<file path="src/rtl/cart_loader_pkg.sv">
// cart_loader_pkg: shared state encoding, iNES magic bytes and NROM image sizes.
package cart_loader_pkg;
  typedef enum logic [2:0] {IDLE, HEADER, PRG, CHR, DONE, ERROR} state_e;
  localparam logic [7:0] MAGIC0 = 8'h4E;
  localparam logic [7:0] MAGIC1 = 8'h45;
  localparam logic [7:0] MAGIC2 = 8'h53;
  localparam logic [7:0] MAGIC3 = 8'h1A;
  localparam int unsigned PRG_16K_BYTES = 16384;
  localparam int unsigned PRG_32K_BYTES = 32768;
  localparam int unsigned CHR_8K_BYTES  = 8192;
  localparam int unsigned HEADER_BYTES  = 16;
  localparam logic [14:0] PRG_16K_LAST = 15'(PRG_16K_BYTES - 1);
  localparam logic [14:0] PRG_32K_LAST = 15'(PRG_32K_BYTES - 1);
  localparam logic [12:0] CHR_LAST     = 13'(CHR_8K_BYTES - 1);
  localparam logic [3:0]  HDR_LAST     = 4'(HEADER_BYTES - 1);
endpackage

</file>
<file path="src/rtl/cart_loader_header.sv">
// ines_header_check: flags a header byte that an NROM-only loader cannot accept.
module ines_header_check
  import cart_loader_pkg::*;
(
  input  logic [3:0] idx_i,
  input  logic [7:0] byte_i,
  output logic       fail_o
);
  always_comb begin
    fail_o = 1'b0;
    case (idx_i)
      4'd0: fail_o = byte_i != MAGIC0;
      4'd1: fail_o = byte_i != MAGIC1;
      4'd2: fail_o = byte_i != MAGIC2;
      4'd3: fail_o = byte_i != MAGIC3;
      4'd4: fail_o = byte_i != 8'd1 && byte_i != 8'd2;
      4'd5: fail_o = byte_i != 8'd1;
      // trainer bit and mapper low nibble must both be clear
      4'd6: fail_o = byte_i[2] || |byte_i[7:4];
      4'd7: fail_o = |byte_i[7:4];
      default: fail_o = 1'b0;
    endcase
  end
endmodule

</file>
<file path="src/rtl/cart_loader.sv">
// cart_loader: streams an iNES NROM image into PRG/CHR memories and holds the console in reset until done.
module cart_loader
  import cart_loader_pkg::*;
(
  input  logic        clk_sys,
  input  logic        rst,
  input  logic        start,
  input  logic [7:0]  in_data,
  input  logic        in_valid,
  output logic        in_ready,
  output logic        prg_we,
  output logic [14:0] prg_a,
  output logic [7:0]  prg_d,
  output logic        chr_we,
  output logic [12:0] chr_a,
  output logic [7:0]  chr_d,
  output logic        mirror_v,
  output logic        prg_16k,
  output logic        busy,
  output logic        done,
  output logic        err,
  output logic        nes_rst
);
  state_e      state_q, state_d;
  logic [3:0]  hdr_q, hdr_d;
  logic [14:0] prg_cnt_q, prg_cnt_d;
  logic [12:0] chr_cnt_q, chr_cnt_d;
  logic        mirror_q, mirror_d, p16_q, p16_d;
  logic        prg_we_q, prg_we_d, chr_we_q, chr_we_d;
  logic [14:0] prg_a_q, prg_a_d;
  logic [12:0] chr_a_q, chr_a_d;
  logic [7:0]  prg_dat_q, prg_dat_d, chr_dat_q, chr_dat_d;
  logic        acc, hdr_fail, prg_last, chr_last;

  ines_header_check u_hdr (.idx_i(hdr_q), .byte_i(in_data), .fail_o(hdr_fail));

  assign in_ready = state_q inside {HEADER, PRG, CHR};
  assign acc      = in_valid && in_ready;
  assign prg_last = prg_cnt_q == (p16_q ? PRG_16K_LAST : PRG_32K_LAST);
  assign chr_last = chr_cnt_q == CHR_LAST;

  always_comb begin
    state_d   = state_q;
    hdr_d     = hdr_q;
    prg_cnt_d = prg_cnt_q;
    chr_cnt_d = chr_cnt_q;
    mirror_d  = mirror_q;
    p16_d     = p16_q;
    prg_we_d  = 1'b0;
    prg_a_d   = prg_a_q;
    prg_dat_d = prg_dat_q;
    chr_we_d  = 1'b0;
    chr_a_d   = chr_a_q;
    chr_dat_d = chr_dat_q;
    case (state_q)
      IDLE, DONE, ERROR: begin
        if (start) begin
          state_d   = HEADER;
          hdr_d     = '0;
          prg_cnt_d = '0;
          chr_cnt_d = '0;
        end
      end
      HEADER: begin
        if (acc) begin
          hdr_d    = hdr_q + 4'd1;
          mirror_d = hdr_q == 4'd6 ? in_data[0] : mirror_q;
          p16_d    = hdr_q == 4'd4 ? in_data == 8'd1 : p16_q;
          state_d  = hdr_fail ? ERROR : hdr_q == HDR_LAST ? PRG : HEADER;
        end
      end
      PRG: begin
        if (acc) begin
          prg_we_d  = 1'b1;
          prg_a_d   = prg_cnt_q;
          prg_dat_d = in_data;
          prg_cnt_d = prg_last ? '0 : prg_cnt_q + 15'd1;
          state_d   = prg_last ? CHR : PRG;
        end
      end
      CHR: begin
        if (acc) begin
          chr_we_d  = 1'b1;
          chr_a_d   = chr_cnt_q;
          chr_dat_d = in_data;
          chr_cnt_d = chr_last ? '0 : chr_cnt_q + 13'd1;
          state_d   = chr_last ? DONE : CHR;
        end
      end
      default: state_d = IDLE;
    endcase
  end

  always_ff @(posedge clk_sys) begin
    if (rst) begin
      state_q   <= IDLE;
      hdr_q     <= '0;
      prg_cnt_q <= '0;
      chr_cnt_q <= '0;
      mirror_q  <= 1'b0;
      p16_q     <= 1'b0;
      prg_we_q  <= 1'b0;
      prg_a_q   <= '0;
      prg_dat_q <= '0;
      chr_we_q  <= 1'b0;
      chr_a_q   <= '0;
      chr_dat_q <= '0;
    end else begin
      state_q   <= state_d;
      hdr_q     <= hdr_d;
      prg_cnt_q <= prg_cnt_d;
      chr_cnt_q <= chr_cnt_d;
      mirror_q  <= mirror_d;
      p16_q     <= p16_d;
      prg_we_q  <= prg_we_d;
      prg_a_q   <= prg_a_d;
      prg_dat_q <= prg_dat_d;
      chr_we_q  <= chr_we_d;
      chr_a_q   <= chr_a_d;
      chr_dat_q <= chr_dat_d;
    end
  end

  assign prg_we   = prg_we_q;
  assign prg_a    = prg_a_q;
  assign prg_d    = prg_dat_q;
  assign chr_we   = chr_we_q;
  assign chr_a    = chr_a_q;
  assign chr_d    = chr_dat_q;
  assign mirror_v = mirror_q;
  assign prg_16k  = p16_q;
  assign busy     = in_ready;
  assign done     = state_q == DONE;
  assign err      = state_q == ERROR;
  assign nes_rst  = state_q != DONE;
endmodule

</file>
<file path="config.mk">
export PLATFORM = ihp-sg13g2
export DESIGN_NAME = cart_loader
export DESIGN_NICKNAME = d
export VERILOG_FILES = /design/src/rtl/cart_loader_pkg.sv /design/src/rtl/cart_loader_header.sv /design/src/rtl/cart_loader.sv
export SDC_FILE = /design/constraint.sdc
export NUM_CORES = 1
export LEC_CHECK = 0
export ABC_AREA = 0
export BUFFER_PORTS_ARGS = -buffer_cell sg13g2_buf_2
export CORE_MARGIN = 20
export CORE_UTILIZATION = 59
export CTS_BUF_LIST = sg13g2_buf_2
export DETAILED_ROUTE_END_ITERATION = 10
export PLACE_DENSITY = 0.84
export SETUP_SLACK_MARGIN = 0.2
export SLEW_MARGIN = 20
export SYNTH_ARGS = -nofsm -noshare
export SYNTH_HDL_FRONTEND = slang
export SYNTH_SLANG_ARGS = --single-unit
</file>
<file path="constraint.sdc">
create_clock -name clk_sys -period 1.9 [get_ports clk_sys]
set_clock_uncertainty 0.2 [all_clocks]
set_input_delay 0.19 -clock clk_sys [delete_from_list [all_inputs] [get_ports clk_sys]]
set_output_delay 0.19 -clock clk_sys [all_outputs]
set_load 0.02 [all_outputs]
</file>
; Word-level counts from Yosys, hierarchy flattened
; Index checks and enable logic that the tools add are counted.
[classes]
div = 0
bitwise_logic = 2
mul = 0
addsub = 3
n_reduce_logical = 21
muxes = 23
magnitude_cmp = 0
eq_ne = 27
n_shift = 0
[op_table]
columns = op, n
row1 = 15-bit 2-to-1 mux, 4
row2 = 13-bit 2-to-1 mux, 3
row3 = 15-bit case mux with 2 select lines, 1
row4 = 13-bit case mux with 2 select lines, 1
row5 = "8-bit by 7-bit inequality test with 1-bit output, second input constant", 3
row6 = 3-bit 2-to-1 mux, 6
row7 = "4-bit by 3-bit equality test with 1-bit output, second input constant", 4
row8 = "15-bit by 1-bit adder with 15-bit output, second input constant", 1
row9 = 15-bit equality test, 1
row10 = 3-bit AND reduction, 5
row11 = "13-bit by 1-bit adder with 13-bit output, second input constant", 1
row12 = "13-bit equality test, second input constant", 1
row13 = 3-bit case mux with 4 select lines, 1
row14 = "4-bit by 2-bit equality test with 1-bit output, second input constant", 2
row15 = "8-bit by 1-bit equality test with 1-bit output, second input constant", 1
row16 = 4-bit 2-to-1 mux, 2
row17 = "2-bit inequality test, second input constant", 4
row18 = "8-bit by 1-bit inequality test with 1-bit output, second input constant", 1
row19 = "8-bit by 2-bit inequality test with 1-bit output, second input constant", 1
row20 = "8-bit by 5-bit inequality test with 1-bit output, second input constant", 1
row21 = 1-bit case mux with 8 select lines, 1
row22 = 4-bit case mux with 2 select lines, 1
row23 = "3-bit by 2-bit equality test with 1-bit output, second input constant", 2
row24 = "3-bit equality test, second input constant", 2
row25 = 19 further kinds, 26
[totals]
mem_count = 0
inputBits = 12
ff_bits = 83
rom_bits = 0
word_cells = 88
output_inout_bits = 53
ram_bits = 0
latch_bits = 0

; Depth between registers and ports, before layout
; Gate-level depths: netlist of the first run.
[depth]
word_depth = 6
mapped_depth = 10
depth_no_buf = 6

; Modules after synthesis
; From an unflattened synthesis of the first run, not the netlist that was laid out.
[unflattened]
cells_unflattened = 519
hier_area_um2 = 8135.4
[modules_own_cells]
columns = mod, n_inst, cells_per_inst, area_per_inst_um2, seq_area_each_um2
row1 = cart_loader, 1, 493, 7870.6, 4066.1
row2 = ines_header_check, 1, 26, 264.8, 0.0

; Worst setup path after synthesis of the first run
; OpenSTA, ideal clock, no wires.
[synth_timing]
kind = register -> register
start = register prg_cnt_q[3]
end = register state_q[0]
path_buffers = 1
t_required_ns = 1.562
arrival_ns = 1.103
path_slack_ns = 0.459
stages_incl_launch_ff = 8
path_cell_list = dfrbpq_1 and3_2 nand3_1 buf_4 nor3_2 nand3_1 or4_1 a221oi_1
[synth_between]
elab_chain_cells = 4
[synth_lines]
columns = item, line_no
row1 = from (decl), cart_loader.sv:26  ; logic [14:0] prg_cnt_q, prg_cnt_d;
row2 = from (signal assigned), cart_loader.sv:111  ; prg_cnt_q <= prg_cnt_d;
row3 = 15-bit equality test, cart_loader.sv:39  ; assign prg_last = prg_cnt_q == (p16_q ? PRG_16K_LAST : PRG_32K_LAST);
row4 = 1-bit 2-to-1 mux, cart_loader.sv:78  ; state_d = prg_last ? CHR : PRG;
row5 = 3-bit 2-to-1 mux, cart_loader.sv:73  ; if (acc) begin
row6 = 3-bit case mux with 4 select lines, cart_loader.sv:55  ; case (state_q)
row7 = to (signal assigned), cart_loader.sv:109  ; state_q <= state_d;
row8 = to (decl), cart_loader.sv:24  ; state_e state_q, state_d;
; Every way passes these cells. The select of a mux whose other input is x is not followed.
; A chain may end at the register's enable or synchronous reset.

; Worst setup path in the final report of the first run
; Same ends and word-level chain as after synthesis.

==> metrics, run 1 <==
Clock power frac=17.2%; crit end category=flip-flop; Post-Synthesis Cells=494; Final Max Tran Viols=0; GRT Overall Usage=8.22%; switch share=20.0%; final period utilization=85.0%; TritonCTS clock tree=done; Root Buffer=buf_2; Clock Sinks=83; area grow syn2layout=18.8%; final setup fails=0; IO Port Bufs=64; status=finished, violations left; drt first pass iters=4; Starting Density=61.9%; Lkg Pwr=0.245 uW; share of layout cells above drive strength 1=13.3%; I/O pins=65; Synth Register Bits=83; f_max=619 MHz; TAP cells=0; die width=155 um; CTS clk-pin slew, worst paths=0.07 ns; global route overflow=0; Worst slew margin=90.3%; largest net degree at the start of global routing=17; WP data required=1.90 ns; critical path fanouts, max=5; hold crit path type=reg2reg; CTS buffer count=17; Die Height=155 um; max-fanout violation count=1; most common cell after layout, fill and taps aside=nand2_1; Residual DRC=0; Worst EP arrival=1.61 ns; Min-Delay Endpoint=prg_d[7]$_SDFFE_PP0P_; Synth Flop Type=dfrbpq_1; Final Cell Area=9210 um^2; DRT iter0 DRCs=224; routed wire length=14,300 um; die area=23,900 um^2; Hold Violations, Final=0; worst r2r dst=state_q[0]$_SDFFE_PP0P_; hpwl dp=11,300 um; Core Region=12,500 um^2; RSZ-0062 raised after global routing=true; peak supply drop=0.00673 V; Comb pwr share=11.9%; hold path startpoint=prg_d[7]$_SDFFE_PP0P_; Worst R2R Start=prg_cnt_q[3]$_SDFFE_PP0P_; site row count=29; vias in the first global route=3,666; post-place instance area=8790 um^2; worst skew pair latency=0.34 ns; Syn Area/Cell=15.7 um^2; top cells by area, synth=dfrbpq_1 (52%), nand2_1 (11%), a21oi_1 (7.8%); YS warnings=1; most frequent cells in the layout=nand2_1 (116), dfrbpq_1 (83), tiehi (83); vias per cell=5.45; number of diodes=0; final period demand of the worst path=1.61 ns; CTS max path bufs=2; Routed WL per cell=21.1 um; setup TNS=0 ns; share of the synthesized area in the top cell type=52.4%; Final #Nets=677; flop-to-flop setup slack=0.29 ns; Mapped Area=7760 um^2; max-cap violations=0; worst hold stages=2; pwr/cell area=370 nW/um^2; R2R depth=6; internal power=2720 uW; Seq pwr share=70.9%; first-pass GRT wire length=22,900 um; critical path launch point type=flip-flop; antenna violations before repair=0; P_sw=682 uW; via count=3,686; kind of critical path=reg2reg; RePlAce Congestion=0.518; H-tree Lvls=4; Post-DRT Antenna Nets=0; Netlist cell types=35; sequential share of the synthesized area=52.4%; failing checks=max-fanout violations; Yosys top cell by area=dfrbpq_1; worst-margin pin slew=0.242 ns
Yosys cell counts, types with 2 or more instances:
library cell / count
a21o_1: 3
a21oi_1: 67
a22oi_1: 8
and2_1: 7
and3_1: 5
and4_1: 6
buf_1: 26
buf_2: 5
buf_4: 3
buf_8: 4
dfrbpq_1: 83
inv_1: 11
mux2_1: 4
nand2_1: 117
nand2_2: 2
nand2b_1: 11
nand3_1: 13
nand3b_1: 4
nand4_1: 4
nor2_1: 40
nor2b_1: 12
nor3_1: 5
nor4_1: 3
o21ai_1: 27
or2_1: 2
xnor2_1: 6
xor2_1: 8
cells by family after synthesis:
family / synth area share [%]
AOI/OAI and AO/OA: 13.0
DFF: 52.4
other: 0.0936
muxes: 0.936
xor gates and xnor gates: 2.62
and+or+nand+nor: 25.4
buffers and inverters: 5.57
flip-flops by register name, indices dropped and copies added (netlist names):
register,cells
prg_cnt_q,15
prg_16k,1
state_q,3
chr_we,1
prg_d,8
prg_we,1
mirror_v,1
hdr_q,4
chr_a,13
chr_d,8
prg_a,15
chr_cnt_q,13
how the worst max path moves through the flow:
| stage | startpoint | endpoint | slack [ns] | depth (start not counted) |
|---|---|---|---|---|
| detailed placement | prg_cnt_q[4]$_SDFFE_PP0P_ | state_q[0]$_SDFFE_PP0P_ | 0.24 | 6 |
| global route | prg_cnt_q[4]$_SDFFE_PP0P_ | state_q[0]$_SDFFE_PP0P_ | 0.18 | 6 |
| finish | prg_cnt_q[3]$_SDFFE_PP0P_ | state_q[0]$_SDFFE_PP0P_ | 0.29 | 6 |
| global placement | state_q[1]$_SDFFE_PP0P_ | prg_d[5]$_SDFFE_PP0P_ | 0.34 | 7 |
| CTS | prg_cnt_q[3]$_SDFFE_PP0P_ | state_q[0]$_SDFFE_PP0P_ | 0.22 | 6 |
| floorplan | prg_cnt_q[3]$_SDFFE_PP0P_ | state_q[0]$_SDFFE_PP0P_ | 0.46 | 7 |
timing repair:
action,CTS,global route
hold endpoints to repair,36,0
setup buffers,0,1
resized for setup,0,2
endpoints found under the setup margin,0,12
hold buffers,11,0
power by group through the flow:
stage / registers, uW / clock network [uW] / logic [uW]
after detailed placement: 2460 / 0 / 383
after global routing: 2410 / 669 / 446
after global placement: 2460 / 0 / 369
after floorplan: 2450 / 0 / 302
final: 2410 / 586 / 407
after CTS: 2410 / 605 / 399
metal layers:
| metal | track usage, % | vias to the layer above | wire length, um |
|---|---|---|---|
| Metal1 | - | 1974 | - |
| Metal2 | 21.7 | 1633 | 7900 |
| Metal3 | 12.3 | 76 | 6060 |
| Metal4 | 0 | 3 | 312 |
| Metal5 | 0 | - | 18 |
final cells by class:
type | count | area, um^2
clock inverters | 13 | 70.8
tie cells | 83 | 602
repair buffers | 108 | 1000
multi-input cells | 361 | 3260
inverters | 11 | 59.9
clock buffers | 17 | 154
flip-flops and latches | 83 | 4070
fillers | 597 | 3310
stage by stage:
step | setup slack [ns] | hold WS, ns | total power [uW] | util, % | std cells
global route | 0.184 | 0.121 | 3520 | 73.6 | 676
global placement | 0.342 | 0.0852 | 2830 | 70.2 | 634
floorplan | 0.459 | 0.0819 | 2760 | - | 576
detailed placement | 0.242 | 0.0894 | 2840 | 70.2 | 634
CTS | 0.217 | 0.108 | 3410 | 73.4 | 675
finish | 0.285 | 0.104 | 3410 | 73.6 | 676
critical path: stages, from the launching register on:
cell and delay [ns]:
dfrbpq_1 0.24, and3_2 0.17, nand3_1 0.16, nor3_2 0.18, nand3_1 0.18, or4_1 0.22, a221oi_1 0.12
Power figures use the tool's default switching activity.
==> run 2, diff against run 1 <==
--- a/config.mk
+++ b/config.mk
@@ -5,10 +5,10 @@
 export SDC_FILE = /design/constraint.sdc
 export NUM_CORES = 1
 export LEC_CHECK = 0
-export ABC_AREA = 0
+export ABC_AREA = 1
 export BUFFER_PORTS_ARGS = -buffer_cell sg13g2_buf_2
 export CORE_MARGIN = 20
-export CORE_UTILIZATION = 59
+export CORE_UTILIZATION = 58
 export CTS_BUF_LIST = sg13g2_buf_2
 export DETAILED_ROUTE_END_ITERATION = 10
 export PLACE_DENSITY = 0.84
==> constraint.sdc (replaced) <==
create_clock -name clk_sys -period 1.65 [get_ports clk_sys]
set_clock_uncertainty 0.2 [all_clocks]
set_input_delay 0.165 -clock clk_sys [delete_from_list [all_inputs] [get_ports clk_sys]]
set_output_delay 0.165 -clock clk_sys [all_outputs]
set_load 0.02 [all_outputs]
==> run 2 against run 1 <==
Effect of this change: the run still ends with max-fanout violations unresolved; die area shrank 4.5%; synthesized area shrank 7.6%; register-to-register slack got worse by 0.12 ns; global-route usage rose by 0.70 points; worst hold slack gained 0.0077 ns.
==> metrics, run 2 <==
Post-Synthesis Cells=461 (-6.7%); Lkg Pwr=0.204 uW (-17%); critical path launch point type=primary input; Syn Area/Cell=15.5 um^2 (-1.0%); Mapped Area=7170 um^2 (-7.6%); most common cell after layout, fill and taps aside=buf_2; final period utilization=92.4%; sequential share of the synthesized area=56.7% (+4.3 points); Starting Density=61.1% (-0.88 points); Yosys top cell by area=dfrbpq_1; Final #Nets=697 (+3.0%); worst skew pair latency=0.34 ns (about the same); routed wire length=15,900 um (+11%); vias in the first global route=3,764 (+2.7%); Routed WL per cell=22.8 um (+7.8%); Place WS=0.0870 ns (-0.155 ns); top cells by area, synth=dfrbpq_1 (57%), a21oi_1 (10%), o21ai_1 (8.1%); post-synthesis xor/xnor area fraction=0.405% (-2.2 points); peak supply drop=0.00566 V (-16%); site row count=28 (-3.4%); number of diodes=0 (unchanged); Post-DRT Antenna Nets=0 (unchanged); Compound-Gate Fraction of Synth Area=18.6% (+5.7 points); CTS max path bufs=2 (unchanged); TAP cells=0 (unchanged); Synth Flop Type=dfrbpq_1; top cells by count, synth=dfrbpq_1 (83), a21oi_1 (79), inv_1 (64), o21ai_1 (64), nor2_1 (46); Residual DRC=0 (unchanged); antenna violations before repair=0 (unchanged); WP data required=1.68 ns (-0.22 ns); largest family of logic cells by synthesized area=compound AO/OA/AOI/OAI gates; critical path fanouts, max=2 (-3); Metal4 wire len=1260 um (+300%); TritonCTS clock tree=done; Metal2 Wirelength=8500 um (+7.6%); GRT Overall Usage=8.92% (+0.70 points); Simple-Gate Fraction of Synth Area=16.6% (-8.8 points); area grow syn2layout=32.4%; Synth Register Bits=83 (unchanged); global route overflow=0 (unchanged); Root Buffer=buf_2; post-synthesis mux area share=0% (-0.94 points); first-pass GRT wire length=23,000 um (+0.63%); Netlist cell types=26 (-26%); via count=4,012 (+8.8%); Clock Sinks=83 (unchanged); Final Max Tran Viols=0 (unchanged); Worst EP arrival=1.55 ns (-0.06 ns); share of layout cells above drive strength 1=23.6% (+10 points); max-fanout violation count=1 (unchanged); share of the synthesized area in the top cell type=56.7% (+4.3 points); vias per cell=5.76 (+5.7%); hold crit path type=reg2reg; die area=22,800 um^2 (-4.5%); Core Region=11,700 um^2 (-6.3%); hpwl dp=11,100 um (-1.8%); failing checks=max-fanout violations; pwr/cell area=516 nW/um^2 (+40%); CTS clk-pin slew, worst paths=0.07 ns (about the same); max-cap violations=0 (unchanged); most frequent cell after synthesis=dfrbpq_1; most frequent cells in the layout=buf_2 (93), tiehi (83), dfrbpq_1 (76); die width=151 um (-2.3%); DRT iter0 DRCs=343 (+53%); Die Height=151 um (-2.3%); drt first pass iters=5 (+1); RSZ-0062 raised after global routing=true; final period demand of the worst path=1.52 ns; Hold Violations, Final=0 (unchanged); IO Port Bufs=64 (unchanged); RePlAce Congestion=0.541 (+4.4%); crit end category=flip-flop; H-tree Lvls=4 (unchanged); status=finished, violations left; f_max=656 MHz; largest net degree at the start of global routing=17 (unchanged); CTS buffer count=17 (unchanged); YS warnings=1 (unchanged); Metal3 Wirelength=6100 um (+0.63%); Worst Setup Slack, final=0.125 ns (-0.160 ns); Worst slew margin=91.9% (+1.6 points); setup TNS=0 ns (unchanged); I/O pins=65 (unchanged); top sig layer=Metal5; kind of critical path=in2reg; final setup fails=0 (unchanged); worst-margin pin slew=0.202 ns (-0.0397 ns)
run 2: changes by cell type after synthesis, sizes merged, moves of 7 or more:
cell	change
nand2	-93
a21oi	+11
o21ai	+37
nor2	+10
nand2b	-8
nor3	+27
inv	+55
xor2	-7
and2	-7
a22oi	-7
nor2b	-9
buf	-15
run 2: through the flow:
stage | util [%] | hold slack (ns) | instances | power [uW] | cell area [um^2]
after floorplan | - | 0.0237 | 543 | 3660 | 7770
after global placement | 72.4 | 0.0778 | 624 | 3960 | 8490
after detailed placement | 72.4 | 0.0955 | 625 | 4000 | 8500
after CTS | 77.0 | 0.108 | 678 | 4660 | 9030
after global routing | 80.8 | 0.119 | 696 | 5090 | 9490
final | 80.8 | 0.111 | 696 | 4900 | 9490
run 2: cells by family after synthesis:
logic type	after synthesis
AO/OA/AOI/OAI	146
XOR/XNOR	2
buffers and inverters	89
flip-flops	83
other	1
AND/OR/NAND/NOR	140
run 2: final cells by class:
cell class	count	area [um^2]
clock buffer	17	154
clock inverter	13	70.8
fill	437	2250
inverter	66	381
multi-input combinational	288	2690
sequential	83	4080
tie	83	602
timing repair buffer	146	1510
run 2: path summary, 6_finish.rpt:
check                           from                      end  slack, ns  depth (start not counted)
max                       in_data[5]  state_q[2]$_SDFFE_PP0P_       0.13                         10
max reg2reg  state_q[0]$_SDFFE_PP0P_  state_q[0]$_SDFFE_PP0P_       0.17                          9
min reg2reg   chr_a[11]$_SDFFE_PP0P_   chr_a[11]$_SDFFE_PP0P_       0.11                          2
min           chr_a[11]$_SDFFE_PP0P_   chr_a[11]$_SDFFE_PP0P_       0.11                          2
run 2: worst max-delay path: stages:
cell	delay, ns
dlygate4sd3_1	0.37
buf_2	0.09
nor2_1	0.10
nand3_1	0.13
nor3_1	0.18
a21oi_1	0.11
o21ai_1	0.12
nand2_1	0.09
a21oi_1	0.11
a21oi_2	0.09
run 2: metal layers:
layer / global-route usage [%] / up-vias
Metal4: 0.225 / 2
Metal5: 0 / -
Metal1: - / 1977
Metal3: 12.7 / 220
Metal2: 24.1 / 1813
run 2: timing repair:
item,in CTS,in global routing
pin swaps,7,17
setup buffers,12,18
hold endpoints to repair,34,0
gates resized for setup,14,64
hold buffers,11,0
endpoints found under the setup margin,52,68
run 2: power by group:
part	internal [uW]	switching, uW
clock network	224	438
registers	2960	88.0
logic	465	721
total	3650	1250
==> run 3, diff against run 2 <==
--- a/config.mk
+++ b/config.mk
@@ -11,7 +11,7 @@
 export CORE_UTILIZATION = 58
 export CTS_BUF_LIST = sg13g2_buf_2
 export DETAILED_ROUTE_END_ITERATION = 10
-export PLACE_DENSITY = 0.84
+export PLACE_DENSITY = 0.82
 export SETUP_SLACK_MARGIN = 0.2
 export SLEW_MARGIN = 20
 export SYNTH_ARGS = -nofsm -noshare
==> run 3 against run 2 <==
Effect of this change: fmax up 2.7%; power down 1.5%; via count down 1.2%; clock power up 1%; largest power group unchanged; cell count up 0.14%; the flow still finishes with violations (max-fanout violations); non-clock buffer count up 1; sequential power about the same; utilization down 0.60 points; die area unchanged.
==> metrics, run 3 (synthesized netlist as in run 2, its figures left out) <==
status=finished, violations left; failing checks=max-fanout violations; TritonCTS clock tree=done; Residual DRC=0 (unchanged); peak supply drop=0.00580 V (+2.6%); switch share=25.4% (-0.065 points); CTS max path bufs=2 (unchanged); share of layout cells above drive strength 1=22.7% (-0.89 points); WP data required=1.66 ns (-0.02 ns); hold crit path type=reg2reg; Buf/Inv on CP=2 (unchanged); CTS buffer count=17 (unchanged); Hold Violations, Final=0 (unchanged); setup TNS=0 ns (unchanged); Worst Setup Slack, final=0.165 ns (+0.0395 ns); H-tree Lvls=4 (unchanged); P_sw=1230 uW (-1.8%); routed wire length=15,200 um (-4.3%); Final Cell Area=9410 um^2 (-0.75%); vias in the first global route=3,653 (-2.9%); f_max=673 MHz (+2.7%); Slowest Stage Delay on Critical Path=0.40 ns (+0.03 ns); final setup fails=0 (unchanged); worst skew pair latency=0.32 ns (-0.02 ns); Final #Nets=698 (+0.14%); Top delay family on crit path=buffers and inverters; Die Height=151 um (unchanged); global route overflow=0 (unchanged); Comb pwr share=22.9% (-1.3 points); drt first pass iters=5 (unchanged); Final Power=4820 uW (-1.5%); IO Port Bufs=64 (unchanged); final period demand of the worst path=1.49 ns (-0.0395 ns); Place WS=0.0608 ns (-0.0262 ns); first-pass GRT wire length=22,600 um (-1.9%); Root Buffer=buf_2; CTS clk-pin slew, worst paths=0.07 ns (about the same); Clock Sinks=83 (unchanged); max-cap violations=0 (unchanged); RSZ-0062 raised after global routing=true; Worst EP arrival=1.50 ns (-0.05 ns); final period utilization=90.0% (-2.4 points); most frequent cells in the layout=buf_2 (89), tiehi (83), a21oi_1 (78); TAP cells=0 (unchanged); Core Region=11,700 um^2 (unchanged); Starting Density=61.1% (unchanged); Slowest cell on crit path=dlygate4sd3_1; Top cell by count, worst path=a21oi_1; worst-margin pin slew=0.187 ns (-0.0156 ns); critical path fanouts, max=2 (unchanged); number of diodes=0 (unchanged); kind of critical path=in2reg; I/O pins=65 (unchanged); CP Cell Sequence=buf_2 -> dlygate4sd3_1 -> nor2_2 -> nand3_1 -> nor3_2 -> a21oi_1 -> o21ai_1 -> nand2_1 -> a21oi_1 -> a21oi_1; die width=151 um (unchanged); Routed WL per cell=21.8 um (-4.4%); Final Max Tran Viols=0 (unchanged); crit end category=flip-flop; max-fanout violation count=1 (unchanged); vias per cell=5.69 (-1.4%); die area=22,800 um^2 (unchanged); antenna violations before repair=0 (unchanged); Lkg Pwr=0.200 uW (-1.8%); RePlAce Congestion=0.527 (-2.6%); site row count=28 (unchanged); Clock power frac=13.9% (+0.4 points); critical path launch point type=primary input; Post-DRT Antenna Nets=0 (unchanged); Worst slew margin=92.6% (+0.62 points); hpwl dp=11,100 um (-0.11%); GRT Overall Usage=8.71% (-0.21 points); DRT iter0 DRCs=295 (-14%); largest net degree at the start of global routing=17 (unchanged); Seq pwr share=63.2% (+1.0 points); most common cell after layout, fill and taps aside=buf_2; internal power=3600 uW (-1.4%); via count=3,963 (-1.2%); area grow syn2layout=31.4%; post-place instance area=8530 um^2 (+0.41%); pwr/cell area=512 nW/um^2 (-0.77%)
## run 3: path summary, 6_finish.rpt
kind / start / end / slack, ns / cells past startpoint
min: chr_cnt_q[4]$_SDFFE_PP0P_ / chr_cnt_q[4]$_SDFFE_PP0P_ / 0.11 / 2
min reg2reg: chr_cnt_q[4]$_SDFFE_PP0P_ / chr_cnt_q[4]$_SDFFE_PP0P_ / 0.11 / 2
max: in_data[5] / state_q[2]$_SDFFE_PP0P_ / 0.16 / 10
max reg2reg: chr_cnt_q[1]$_SDFFE_PP0P_ / chr_cnt_q[12]$_SDFFE_PP0P_ / 0.16 / 10
## run 3: power by group through the flow
stage | clock network [uW] | logic, uW | registers, uW
2_1_floorplan | 0 | 507 | 3150
3_3_place_gp | 0 | 883 | 3090
3_5_place_dp | 0 | 926 | 3090
4_1_cts | 684 | 975 | 3040
5_1_grt | 755 | 1210 | 3050
6_report | 670 | 1100 | 3050
## run 3: stage by stage
| stage | utilization [%] | instances | hold WS [ns] |
|---|---|---|---|
| 2_1_floorplan | - | 543 | 0.0237 |
| 3_3_place_gp | 72.7 | 628 | 0.0772 |
| 3_5_place_dp | 72.7 | 628 | 0.0871 |
| 4_1_cts | 77.4 | 680 | 0.106 |
| 5_1_grt | 80.2 | 697 | 0.121 |
| 6_report | 80.2 | 697 | 0.108 |
## run 3: area by class of cell
type / count / area [um^2]
multi-input combinational: 288 / 2670
clock buffer: 17 / 154
tie: 83 / 602
sequential: 83 / 4090
clock inverter: 13 / 70.8
inverter: 66 / 385
timing repair buffer: 147 / 1450
fill: 487 / 2320
## run 3: timing repair
| item | 4_1_cts | 5_1_grt |
|---|---|---|
| setup buffers | 10 | 17 |
| setup endpoints to repair | 47 | 59 |
| hold buffers | 12 | 0 |
| resized for setup | 16 | 55 |
| hold endpoints to repair | 28 | 0 |
| pin swaps | 6 | 17 |
## run 3: worst reg2reg max path: stages (launching register included)
cell and delay (ns):
dfrbpq_2 0.20, nand3_1 0.12, nor3_2 0.12, nand4_1 0.12, buf_4 0.11, nor3_2 0.10, buf_2 0.11, nand3_1 0.08
nand2_1 0.06, nand3_1 0.07, a21oi_1 0.07
## run 3: layer usage
layer	GRT usage, %	wire (um)
Metal5	0	5
Metal4	0.0205	1030
Metal3	12.3	5840
Metal2	24.0	8310
